**src/rtl/controller_pkg.sv**
```systemverilog
// Shared types and default configuration for the multi-clip record/playback controller.
package controller_pkg;

  typedef enum logic [2:0] {
    RESET     = 3'd0,
    IDLE      = 3'd1,
    RECORDING = 3'd2,
    PLAYING   = 3'd3,
    ERROR     = 3'd4
  } ctrl_state_t;

  localparam int DEF_NUM_CLIPS   = 4;
  localparam int DEF_ADDR_W      = 16;
  localparam int DEF_SYNC_STAGES = 2;

endpackage

```
**src/rtl/sync_edge_detect.sv**
```systemverilog
// Multi-flop synchronizer for an asynchronous button followed by a registered
// rising-edge detector producing a one-cycle pulse.
module sync_edge_detect #(
  parameter int SYNC_STAGES = 2
) (
  input  logic clk,
  input  logic rst,
  input  logic button,
  output logic pulse
);

  logic [SYNC_STAGES-1:0] sync;
  logic                   prev;

  // Synchronize, remember the previous synchronized level, register the edge.
  always_ff @(posedge clk) begin
    if (rst) begin
      sync  <= '0;
      prev  <= 1'b0;
      pulse <= 1'b0;
    end else begin
      sync  <= {sync[SYNC_STAGES-2:0], button};
      prev  <= sync[SYNC_STAGES-1];
      pulse <= sync[SYNC_STAGES-1] & ~prev;
    end
  end

endmodule

```
**src/rtl/multi_clip_controller.sv**
```systemverilog
// Record/playback sequencer for NUM_CLIPS clip memories, one access per sample tick.
// Define CLIP_LOOP_EN to make playback loop over the clip until a stop press.
module multi_clip_controller
  import controller_pkg::*;
#(
  parameter  int NUM_CLIPS   = DEF_NUM_CLIPS,
  parameter  int ADDR_W      = DEF_ADDR_W,
  parameter  int SYNC_STAGES = DEF_SYNC_STAGES,
  localparam int CLIP_W      = $clog2(NUM_CLIPS)
) (
  input  logic                 clock_i,
  input  logic                 reset_i,
  input  logic [CLIP_W-1:0]    clip_select_i,
  input  logic                 play_i,
  input  logic                 record_i,
  input  logic                 stop_i,
  input  logic                 sample_tick_i,
  output logic                 serializer_enable_o,
  output logic                 deserializer_enable_o,
  output logic [NUM_CLIPS-1:0] mem_enable_o,
  output logic                 mem_rw_o,
  output logic [ADDR_W-1:0]    mem_addr_o,
  output logic                 busy_o,
  output logic                 error_o
);

  localparam logic [ADDR_W:0] FULL_COUNT = (ADDR_W+1)'(1) << ADDR_W;

  logic [2:0]        buttons;
  logic [2:0]        pulses;
  logic              play_pulse;
  logic              record_pulse;
  logic              stop_pulse;

  logic [CLIP_W-1:0] clip_pipe [SYNC_STAGES];
  logic [CLIP_W-1:0] clip_now;
  logic [CLIP_W-1:0] clip_lat;
  logic [NUM_CLIPS-1:0] clip_onehot;

  ctrl_state_t       state;
  logic [ADDR_W:0]   counter;
  logic [ADDR_W:0]   counter_next;
  logic              wrap_up;
  logic [ADDR_W:0]   length [NUM_CLIPS];

  assign buttons      = {stop_i, record_i, play_i};
  assign play_pulse   = pulses[0];
  assign record_pulse = pulses[1];
  assign stop_pulse   = pulses[2];

  for (genvar g = 0; g < 3; g++) begin : g_button
    sync_edge_detect #(
      .SYNC_STAGES(SYNC_STAGES)
    ) u_sync_edge (
      .clk    (clock_i),
      .rst    (reset_i),
      .button (buttons[g]),
      .pulse  (pulses[g])
    );
  end

  // Clip selector is a level, so it is only synchronized, not edge detected.
  always_ff @(posedge clock_i) begin
    if (reset_i) begin
      for (int i = 0; i < SYNC_STAGES; i++) clip_pipe[i] <= '0;
    end else begin
      clip_pipe[0] <= clip_select_i;
      for (int i = 1; i < SYNC_STAGES; i++) clip_pipe[i] <= clip_pipe[i-1];
    end
  end

  assign clip_now     = clip_pipe[SYNC_STAGES-1];
  assign clip_onehot  = NUM_CLIPS'(1) << clip_lat;
  assign counter_next = counter + (ADDR_W+1)'(1);

  // Controller FSM with registered outputs. A final access (last sample, wrap,
  // or stop coinciding with a tick) sets wrap_up so the strobe is issued while
  // still in the active state; the following cycle returns to IDLE.
  always_ff @(posedge clock_i) begin
    if (reset_i) begin
      state                 <= RESET;
      counter               <= '0;
      clip_lat              <= '0;
      wrap_up               <= 1'b0;
      for (int i = 0; i < NUM_CLIPS; i++) length[i] <= '0;
      serializer_enable_o   <= 1'b0;
      deserializer_enable_o <= 1'b0;
      mem_enable_o          <= '0;
      mem_rw_o              <= 1'b0;
      mem_addr_o            <= '0;
      busy_o                <= 1'b0;
      error_o               <= 1'b0;
    end else begin
      mem_enable_o <= '0;
      case (state)
        RESET: begin
          state <= IDLE;
        end

        IDLE: begin
          counter <= '0;
          wrap_up <= 1'b0;
          if (record_pulse) begin
            state                 <= RECORDING;
            clip_lat              <= clip_now;
            deserializer_enable_o <= 1'b1;
            mem_rw_o              <= 1'b1;
            busy_o                <= 1'b1;
          end else if (play_pulse) begin
            clip_lat <= clip_now;
            if (length[clip_now] != '0) begin
              state               <= PLAYING;
              serializer_enable_o <= 1'b1;
              busy_o              <= 1'b1;
            end else begin
              state   <= ERROR;
              error_o <= 1'b1;
            end
          end
        end

        RECORDING: begin
          if (wrap_up || (stop_pulse && !sample_tick_i)) begin
            length[clip_lat]      <= counter;
            state                 <= IDLE;
            wrap_up               <= 1'b0;
            deserializer_enable_o <= 1'b0;
            mem_rw_o              <= 1'b0;
            busy_o                <= 1'b0;
          end else if (sample_tick_i) begin
            mem_enable_o <= clip_onehot;
            mem_addr_o   <= counter[ADDR_W-1:0];
            counter      <= counter_next;
            if (stop_pulse || (counter_next == FULL_COUNT)) begin
              wrap_up <= 1'b1;
            end
          end
        end

        PLAYING: begin
          if (wrap_up || (stop_pulse && !sample_tick_i)) begin
            state               <= IDLE;
            wrap_up             <= 1'b0;
            serializer_enable_o <= 1'b0;
            busy_o              <= 1'b0;
          end else if (sample_tick_i) begin
            mem_enable_o <= clip_onehot;
            mem_addr_o   <= counter[ADDR_W-1:0];
            if (stop_pulse) begin
              counter <= counter_next;
              wrap_up <= 1'b1;
            end else if (counter_next == length[clip_lat]) begin
`ifdef CLIP_LOOP_EN
              counter <= '0;
`else
              counter <= counter_next;
              wrap_up <= 1'b1;
`endif
            end else begin
              counter <= counter_next;
            end
          end
        end

        ERROR: begin
          if (stop_pulse) begin
            state   <= IDLE;
            error_o <= 1'b0;
          end
        end

        default: begin
          state                 <= IDLE;
          wrap_up               <= 1'b0;
          serializer_enable_o   <= 1'b0;
          deserializer_enable_o <= 1'b0;
          mem_rw_o              <= 1'b0;
          busy_o                <= 1'b0;
          error_o               <= 1'b0;
        end
      endcase
    end
  end

endmodule

```
**config.mk**
```make
export PLATFORM = ihp-sg13g2
export DESIGN_NAME = multi_clip_controller
export DESIGN_NICKNAME = d
export VERILOG_FILES = /design/src/rtl/controller_pkg.sv /design/src/rtl/sync_edge_detect.sv /design/src/rtl/multi_clip_controller.sv
export SDC_FILE = /design/constraint.sdc
export NUM_CORES = 1
export LEC_CHECK = 0
export BUFFER_PORTS_ARGS = -buffer_cell sg13g2_buf_2
export CAP_MARGIN = 20
export CORE_AREA = 18 18 167 170
export CTS_CLUSTER_DIAMETER = 120
export DETAILED_ROUTE_END_ITERATION = 16
export DIE_AREA = 0 0 185 188
export GPL_ROUTABILITY_DRIVEN = 0
export GPL_TIMING_DRIVEN = 0
export PLACE_DENSITY = 0.78
export SYNTH_ARGS = -nofsm -noshare
export SYNTH_HDL_FRONTEND = slang
export SYNTH_SLANG_ARGS = --single-unit
```
**constraint.sdc**
```tcl
create_clock -name clock_i -period 2.6 [get_ports clock_i]
set_input_delay 0.13 -clock clock_i [delete_from_list [all_inputs] [get_ports clock_i]]
set_output_delay 0.13 -clock clock_i [all_outputs]
set_load 0.1 [all_outputs]
```
==> results.yml, run 1 <==
run_status:
  status: "complete, but fails checks"
  violations: "fanout limit"
drt:
  antenna_left: 0
  metal3_length_um: 11300
  drtIter0Drc: 561
  first_pass_iters: 4
  routedWlPerCell_um: 26.4
  vias: 5988
  wirelength_um: 26500
  wl_metal4_um: 2060
  drc: 0
  wl_metal2_um: 13200
  drt-vias-per-instance: 5.97
cts:
  root_buffer: "buf_8"
  clk_pin_slew_ps: 20
  cts_tree: "done"
  htree_levels: 5
  cts_setup_buffers: 0
  cts_buffer_depth: 3
  clk_latency_ps: 360
  cts_buffers: 49
  cts.sinks: 133
logic_synthesis:
  syn_area_per_cell_um2: 17.0
  synth_warnings: 1
  synth_top_area_share_pct: 52.4
  ys_top_cells_by_area: "dfrbpq_1 52%, nand2_1 7.2%, o21ai_1 5.3%"
  synth_seq_cells: 133
  synth_cell_types: 32
  yosysSeqAreaShare_pct: 52.4
  synth_cells: 730
  synth_largest_area_cell: "dfrbpq_1"
  netlist_area_mm2: 0.0124
pwr:
  swShare_pct: 15.8
  p_comb_share_pct: 3.2
  p_total_w: 0.00556
  clock_power_share_pct: 46.5
  leakagePower_nw: 489
  p_seq_share_pct: 50.4
  ir_drop_uv: 5280
  power_density_mw_per_mm2: 355
  p_sw_w: 0.000880
  power.internal_w: 0.00468
critical_path:
  crit_fanout: 8
  crit_type: "reg2reg"
  cp-start-kind: "flip-flop"
  cp.arrival_ps: 2580
  required_ps: 2820
  crit_path_end_kind: "flip-flop"
sta:
  fin_crit_sh_pct: 91.0
  setup_violations: 0
  fin_skew_ps: 5.84
  hold_violations: 0
  drv_slew: 0
  worst_pin_slew_ps: 407
  final.min_clock_period_ps: 2370
  fmax_ghz: 0.423
  rsz0062_at_grt: "false"
  fanout_violations: 1
  max_slew_margin_pct: 83.8
  setup-tns-final_ps: 0
global_routing:
  grt_pass1_vias: 5894
  grt_overflow: 0
  track_usage_pct: 10.4
  grt_start_max_net_pins: 17
  antenna_found_initial: 0
  grt_pass1_wl_um: 41000
floorplanning:
  tap_cells: 0
  rows: 39
  num_io_pins: 33
  core_mm2: 0.0219
  die_height_um: 188
  die_area_mm2: 0.0348
  initial_utilization_pct: 56.9
  die_x_um: 185
hold_path:
  hold_path.class: "in2reg"
final_layout:
  antennaDiodeCount: 0
  nets: 1008
  stdcell_area_mm2: 0.0157
  drive_gt1_share_pct: 9.57
  layoutNonFillerInstCount: 1003
  final_util_pct: 71.6
  syn_to_final_growth_pct: 25.9
placed_design:
  dp_cells: 943
  place_area_mm2: 0.0140
  hpwl_um: 19900
  port-buffer-count: 31
run:
  maxCapViolCount: 0
cells in the mapped netlist:
| cell type | instances |
|---|---|
| nor4_2 | 2 |
| a21oi_1 | 45 |
| or2_1 | 1 |
| a221oi_1 | 5 |
| nand2b_1 | 36 |
| tiehi | 1 |
| buf_2 | 8 |
| or4_1 | 3 |
| nor2b_1 | 26 |
| nor4_1 | 15 |
| and2_1 | 6 |
| nand2_1 | 123 |
| and4_1 | 7 |
| o21ai_1 | 73 |
| mux2_1 | 6 |
| buf_1 | 52 |
| dfrbpq_1 | 133 |
| nand4_1 | 10 |
| nor3_1 | 20 |
| and3_1 | 6 |
| a22oi_1 | 23 |
| or3_1 | 1 |
| nor2_1 | 35 |
| xnor2_1 | 15 |
| xor2_1 | 5 |
| a21o_1 | 7 |
| nand3_1 | 15 |
| buf_4 | 3 |
| nand3b_1 | 4 |
| buf_8 | 3 |
| inv_1 | 24 |
| mux4_1 | 17 |
kinds of logic (layout without fill, tap and decap cells):
| group | Yosys count | in the layout | synth area share, % |
|---|---|---|---|
| buf+inv | 90 | 231 | 5.59 |
| compound gates | 153 | 153 | 11.9 |
| flops | 133 | 133 | 52.4 |
| xor+xnor | 20 | 20 | 2.33 |
| other cells | 1 | 133 | 0.0584 |
| simple gates | 310 | 310 | 21.6 |
| mux | 23 | 23 | 6.08 |
metrics by stage:
step                hold slack (ps)  setup WS [ps]
finish                         27.7            234
floorplan                       214           1060
global route                   25.0           82.4
CTS                            16.9            244
global placement                217            558
detailed placement              218            270
sequential cells by signal, summed over array words and instances (netlist names), named ones only:
signal and count:
busy_o 1, counter 17, error_o 1, mem_addr_o 16, length 68, state 3
g_button.u_sync_edge.pulse 3, wrap_up 1, clip_pipe 4, mem_rw_o 1, g_button.u_sync_edge.sync 6, serializer_enable_o 1
mem_enable_o 4, clip_lat 2, g_button.u_sync_edge.prev 3
critical path, cell delays in order (launching register included):
cell	delay (ps)
dfrbpq_1	180
buf_8	80
buf_1	210
nand4_1	300
nor4_2	410
nand3_1	330
xnor2_1	170
and4_1	180
nand4_1	180
a221oi_1	180
cells in the final DEF, fill, tap and decap left out, drive strengths merged, types with 10 or more instances in the layout:
| cell | synthesis | final |
|---|---|---|
| tiehi | 1 | 133 |
| a22oi | 23 | 23 |
| nor2 | 35 | 35 |
| mux4 | 17 | 17 |
| nand2 | 123 | 123 |
| o21ai | 73 | 73 |
| nand3 | 15 | 15 |
| nor2b | 26 | 26 |
| buf | 66 | 197 |
| nand4 | 10 | 10 |
| a21oi | 45 | 45 |
| nor4 | 17 | 17 |
| nor3 | 20 | 20 |
| nand2b | 36 | 36 |
| dfrbpq | 133 | 133 |
| xnor2 | 15 | 15 |
| inv | 24 | 29 |
metal layers:
layer / global-route usage (%) / vias up / part of all wire [%]
Metal4: 0.566 / 3 / 7.8
Metal3: 15.9 / 283 / 43
Metal1: - / 3054 / -
Metal5: 0 / - / 0.10
Metal2: 26.1 / 2648 / 50
final timing paths:
check                               start                            end  slack, ps  cells past startpoint
max                            counter[6]                        wrap_up        230                      9
min reg2reg  g_button[1].u_sync_edge.prev  g_button[1].u_sync_edge.pulse        230                      1
min                               reset_i   g_button[2].u_sync_edge.prev         30                      2
max reg2reg                    counter[6]                        wrap_up        230                      9
power groups by stage:
stage | logic (W) | clock network, W | registers, W
after floorplan | 0.000112 | 0 | 0.00283
after global placement | 0.000153 | 0 | 0.00282
after detailed placement | 0.000163 | 0 | 0.00282
after CTS | 0.000169 | 0.00259 | 0.00280
after global routing | 0.000194 | 0.00269 | 0.00280
final | 0.000176 | 0.00258 | 0.00280
cell type report:
type / count / area (um^2)
flip-flops and latches: 133 / 6520
fillers: 985 / 6210
multi-input cells: 506 / 5220
clock buffers: 49 / 1500
tie cells: 133 / 965
repair buffers: 87 / 733
plain buffers: 66 / 564
inverters: 24 / 131
clock inverters: 5 / 27.2
timing repair:
action,4_1_cts,5_1_grt
hold buffers,5,0
resized for setup,0,0
endpoints found under the setup margin,0,0
endpoints found under the hold margin,5,0
Note: power is estimated with default switching activity, not from simulation.
==> run 2: changes to the inputs <==
CTS_BUF_LIST = sg13g2_buf_8   (was unset)
clock period = 2.68 ns   (was 2.6 ns; I/O delays follow)
==> run 2 against run 1 <==
Compared with the run above:
- fmax is 0.31% lower
- global-route usage is 0.38 points lower
- sequential share of layout area is 0.95 points higher
- routed wire length is 3.1% lower
- the flow still finishes with violations (fanout limit)
- hold slack better by 77 ps
- largest power group unchanged
- sequential cell count stayed put
- clock power is 22% lower
- critical endpoint unchanged
- critical path depth stayed put
- sequential power is 3% lower
- total power is 12% lower
- final cell count stayed put
- via count is 1.1% lower
==> results.yml, run 2 (synthesized netlist as in run 1, its figures left out) <==
drt:
  vias: 5921
  drt-vias-per-instance: 5.90
  drc: 0
  first_pass_iters: 5
  drtIter0Drc: 435
  antenna_left: 0
  wirelength_um: 25700
  routedWlPerCell_um: 25.6
sta:
  hold_violations: 0
  rsz0062_at_grt: "false"
  max_slew_margin_pct: 83.7
  fanout_violations: 1
  final.min_clock_period_ps: 2370
  fin_skew_ps: 8.08
  timing.hold.ws_ps: 105
  fin_crit_sh_pct: 88.6
  fmax_ghz: 0.421
  setup-tns-final_ps: 0
  drv_slew: 0
  worst_pin_slew_ps: 409
  setup_violations: 0
hold_path:
  hold_path.class: "in2reg"
  min_from: "reset_i"
run_status:
  violations: "fanout limit"
  status: "complete, but fails checks"
cts:
  htree_levels: 5
  cts_buffers: 49
  clk_pin_slew_ps: 30
  cts_tree: "done"
  cts_resized: 0
  root_buffer: "buf_8"
  cts.sinks: 133
  cts_buffer_depth: 3
  cts_setup_buffers: 0
  clk_latency_ps: 300
floorplanning:
  die_height_um: 188
  die_area_mm2: 0.0348
  rows: 39
  die_x_um: 185
  initial_utilization_pct: 56.9
  core_mm2: 0.0219
  tap_cells: 0
  num_io_pins: 33
global_routing:
  antenna_found_initial: 0
  grt_overflow: 0
  grt_start_max_net_pins: 17
  grt_pass1_vias: 5851
  track_usage_pct: 10.0
  grt_pass1_wl_um: 39900
pwr:
  swShare_pct: 15.9
  p_sw_w: 0.000775
  p_seq_share_pct: 55.6
  clock_power_share_pct: 40.9
  ir_drop_uv: 3820
  power.internal_w: 0.00411
  leakagePower_nw: 498
  p_comb_share_pct: 3.5
  power_density_mw_per_mm2: 319
final_layout:
  final_cell_mix: "133 x dfrbpq_1, 133 x tiehi, 123 x nand2_1, 103 x buf_1, 73 x o21ai_1"
  reg.largest.list: "length x68, counter x17, mem_addr_o x16"
  layoutNonFillerInstCount: 1003
  final_util_pct: 70.0
  antennaDiodeCount: 0
  largest_reg_flops: 68
  nets: 1008
  drive_gt1_share_pct: 9.57
  syn_to_final_growth_pct: 23.1
  largest_register: "length"
critical_path:
  cpPeakStageDelay_ps: 390
  cp-startpoint: "counter[5]"
  path_cells: "buf_8 -> buf_1 -> nand4_1 -> nor4_2 -> nand3_1 -> xnor2_1 -> and4_1 -> nand4_1 -> a221oi_1"
  crit_type: "reg2reg"
  crit_fanout: 8
  slowest_stage: "nor4_2"
  cp_common_cell: "nand4_1"
  cp-start-kind: "flip-flop"
  cp.arrival_ps: 2520
  required_ps: 2830
  cpLargestDelayFamily: "simple AND/OR/NAND/NOR gates"
  regToRegStartpoint: "counter[5]"
  path_buf_inv: 2
  crit_path_end_kind: "flip-flop"
placed_design:
  dp_cells: 943
  port-buffer-count: 31
  hpwl_um: 19900
run:
  maxCapViolCount: 0
run 2: layout make-up:
type / instances / area [um^2]
buffer: 66 / 564
fill: 1024 / 6550
tie: 133 / 965
timing repair buffer: 87 / 733
inverter: 24 / 131
multi-input combinational: 506 / 5220
clock inverter: 5 / 27.2
sequential: 133 / 6520
clock buffer: 49 / 1160
run 2: worst register-to-register path: stages (launching register included):
cell	delay, ps
dfrbpq_1	200
buf_8	90
buf_1	200
nand4_1	290
nor4_2	390
nand3_1	330
xnor2_1	190
and4_1	190
nand4_1	170
a221oi_1	170
run 2: per-layer routing:
metal	track usage, %	up-vias	share of wire, %	wire [um]
Metal3	15.9	228	44	11200
Metal4	0.427	5	5.6	1440
Metal1	-	3054	-	-
Metal5	0	-	0.051	13
Metal2	24.6	2634	51	13000
run 2: worst paths after layout:
path | endpoint | slack (ps) | depth (start not counted)
max | wrap_up | 310 | 9
min reg2reg | g_button[1].u_sync_edge.pulse | 220 | 1
max reg2reg | wrap_up | 310 | 9
min | g_button[1].u_sync_edge.prev | 100 | 2
run 2: repair_timing:
item,in CTS,in global routing
hold buffers,5,0
hold endpoints to repair,5,0
setup endpoints to repair,0,0
run 2: through the flow:
step	setup slack [ps]	power, W	area (um^2)
2_1_floorplan	1140	0.00285	13400
6_report	306	0.00488	15300
3_5_place_dp	350	0.00290	14000
3_3_place_gp	638	0.00289	13700
4_1_cts	302	0.00489	15300
5_1_grt	156	0.00501	15300
run 2: power groups by stage:
stage / Combinational, W / Sequential (W) / Clock [W]
final: 0.000170 / 0.00272 / 0.00200
after CTS: 0.000163 / 0.00272 / 0.00201
after global routing: 0.000187 / 0.00272 / 0.00210
after detailed placement: 0.000158 / 0.00274 / 0
after floorplan: 0.000109 / 0.00274 / 0
after global placement: 0.000149 / 0.00274 / 0
==> run 3: changes to the inputs <==
CELL_PAD_IN_SITES_DETAIL_PLACEMENT = 1   (was unset)
CELL_PAD_IN_SITES_GLOBAL_PLACEMENT = 2   (was unset)
CORE_AREA = 18 18 190 193   (was 18 18 167 170)
DIE_AREA = 0 0 208 211   (was 0 0 185 188)
PLACE_DENSITY = 0.83   (was 0.78)
==> run 3 against run 2 <==
Compared with the run above:
- the flow still finishes with violations (fanout limit)
- combinational power rose by 2%
- cell area did not move
- fmax fell by 1.6%
- first-iteration DRC count fell by 27%
- critical path depth did not move
- global-route usage fell by 0.79 points
- core utilization fell by 19 points
- sequential power barely moved
- register-to-register slack got worse by 40 ps
- hold slack improved by 0.53 ps
- largest cell class unchanged
==> results.yml, run 3 (synthesized netlist as in run 1, its figures left out) <==
cts:
  cts_buffers: 49
  cts_setup_buffers: 0
  clk_pin_slew_ps: 20
  root_buffer: "buf_8"
  clk_latency_ps: 310
  cts_buffer_depth: 3
  cts.sinks: 133
  htree_levels: 5
  cts_tree: "done"
sta:
  setup_violations: 0
  hold_violations: 0
  setup-tns-final_ps: 0
  drv_slew: 0
  fin_skew_ps: 10.4
  worst_pin_slew_ps: 424
  rsz0062_at_grt: "false"
  final.min_clock_period_ps: 2410
  timing.hold.ws_ps: 106
  max_slew_margin_pct: 83.1
  fanout_violations: 1
  fmax_ghz: 0.414
  fin_crit_sh_pct: 90.1
floorplanning:
  core_mm2: 0.0298
  die_area_mm2: 0.0439
  tap_cells: 0
  die_height_um: 211
  die_x_um: 208
  rows: 46
  initial_utilization_pct: 41.7
  num_io_pins: 33
final_layout:
  stdcell_area_mm2: 0.0153
  antennaDiodeCount: 0
  final_cell_mix: "133 x dfrbpq_1, 133 x tiehi, 123 x nand2_1, 103 x buf_1, 73 x o21ai_1"
  layoutNonFillerInstCount: 1003
  largest_register: "length"
  drive_gt1_share_pct: 9.57
  reg.largest.list: "length x68, counter x17, mem_addr_o x16"
  syn_to_final_growth_pct: 23.1
  nets: 1008
  num-fill-cells: 2035
  largest_reg_flops: 68
drt:
  drt-vias-per-instance: 5.96
  drc: 0
  routedWlPerCell_um: 29.8
  wirelength_um: 29800
  vias: 5980
  first_pass_iters: 4
  antenna_left: 0
  drtIter0Drc: 318
pwr:
  leakagePower_nw: 884
  swShare_pct: 16.3
  p_total_w: 0.00491
  p_comb_share_pct: 3.5
  power.internal_w: 0.00411
  power_density_mw_per_mm2: 321
  p_sw_w: 0.000801
  ir_drop_uv: 4220
  clock_power_share_pct: 41.2
  p_seq_share_pct: 55.3
global_routing:
  grt_start_max_net_pins: 17
  grt_overflow: 0
  grt_pass1_wl_um: 45600
  antenna_found_initial: 0
  track_usage_pct: 9.23
  grt_pass1_vias: 6380
run:
  maxCapViolCount: 0
critical_path:
  required_ps: 2840
  cp.arrival_ps: 2570
  crit_path_end_kind: "flip-flop"
  cp-start-kind: "flip-flop"
  crit_type: "reg2reg"
  crit_fanout: 8
run_status:
  violations: "fanout limit"
  status: "complete, but fails checks"
placed_design:
  place_area_mm2: 0.0140
  port-buffer-count: 31
  dp_cells: 944
  hpwl_um: 23500
hold_path:
  hold_path.class: "in2reg"
run 3: timing repair:
action / in CTS / in global routing
resized for setup: 0 / 0
endpoints found under the hold margin: 5 / 0
hold buffers: 5 / 0
run 3: final timing paths:
check                               startpoint                       endpoint  slack, ps  cells past startpoint
setup reg to reg                    counter[6]                        wrap_up        270                      9
hold reg to reg   g_button[0].u_sync_edge.prev  g_button[0].u_sync_edge.pulse        220                      1
setup / recovery                    counter[6]                        wrap_up        270                      9
hold / removal                         reset_i   g_button[1].u_sync_edge.prev        110                      2
run 3: cell type report:
class / count / area (um^2) / share of cell area (%)
Sequential cell: 133 / 6520 / 42.6
Multi-Input combinational cell: 506 / 5220 / 34.1
Clock buffer: 49 / 1160 / 7.55
Tie cell: 133 / 965 / 6.30
Timing Repair Buffer: 87 / 733 / 4.79
Buffer: 66 / 564 / 3.69
Inverter: 24 / 131 / 0.853
Clock inverter: 5 / 27.2 / 0.178
run 3: critical path, stage by stage, from the launching register on:
cell and delay [ps]:
dfrbpq_1 180, buf_8 80, buf_1 210, nand4_1 300, nor4_2 440, nand3_1 330
xnor2_1 140, and4_1 200, nand4_1 210, a221oi_1 180
run 3: layer usage:
metal / vias up / track usage [%] / routed length [um]
Metal3: 120 / 14.6 / 12800
Metal1: 3057 / - / -
Metal4: 0 / 0.833 / 1300
Metal2: 2803 / 22.2 / 15700
Metal5: - / 0 / 0
run 3: power groups by stage:
stage / sequential (W) / combinational [W] / clock, W
after floorplan: 0.00274 / 0.000109 / 0
after global placement: 0.00274 / 0.000152 / 0
after detailed placement: 0.00274 / 0.000163 / 0
after CTS: 0.00272 / 0.000168 / 0.00204
after global routing: 0.00272 / 0.000191 / 0.00214
final: 0.00272 / 0.000174 / 0.00202
run 3: stage by stage:
stage | utilization, % | setup WS, ps
after floorplan | - | 1140
after detailed placement | 47.1 | 310
after global placement | 45.9 | 576
after CTS | 51.4 | 288
final | 51.4 | 267
after global routing | 51.4 | 87.9
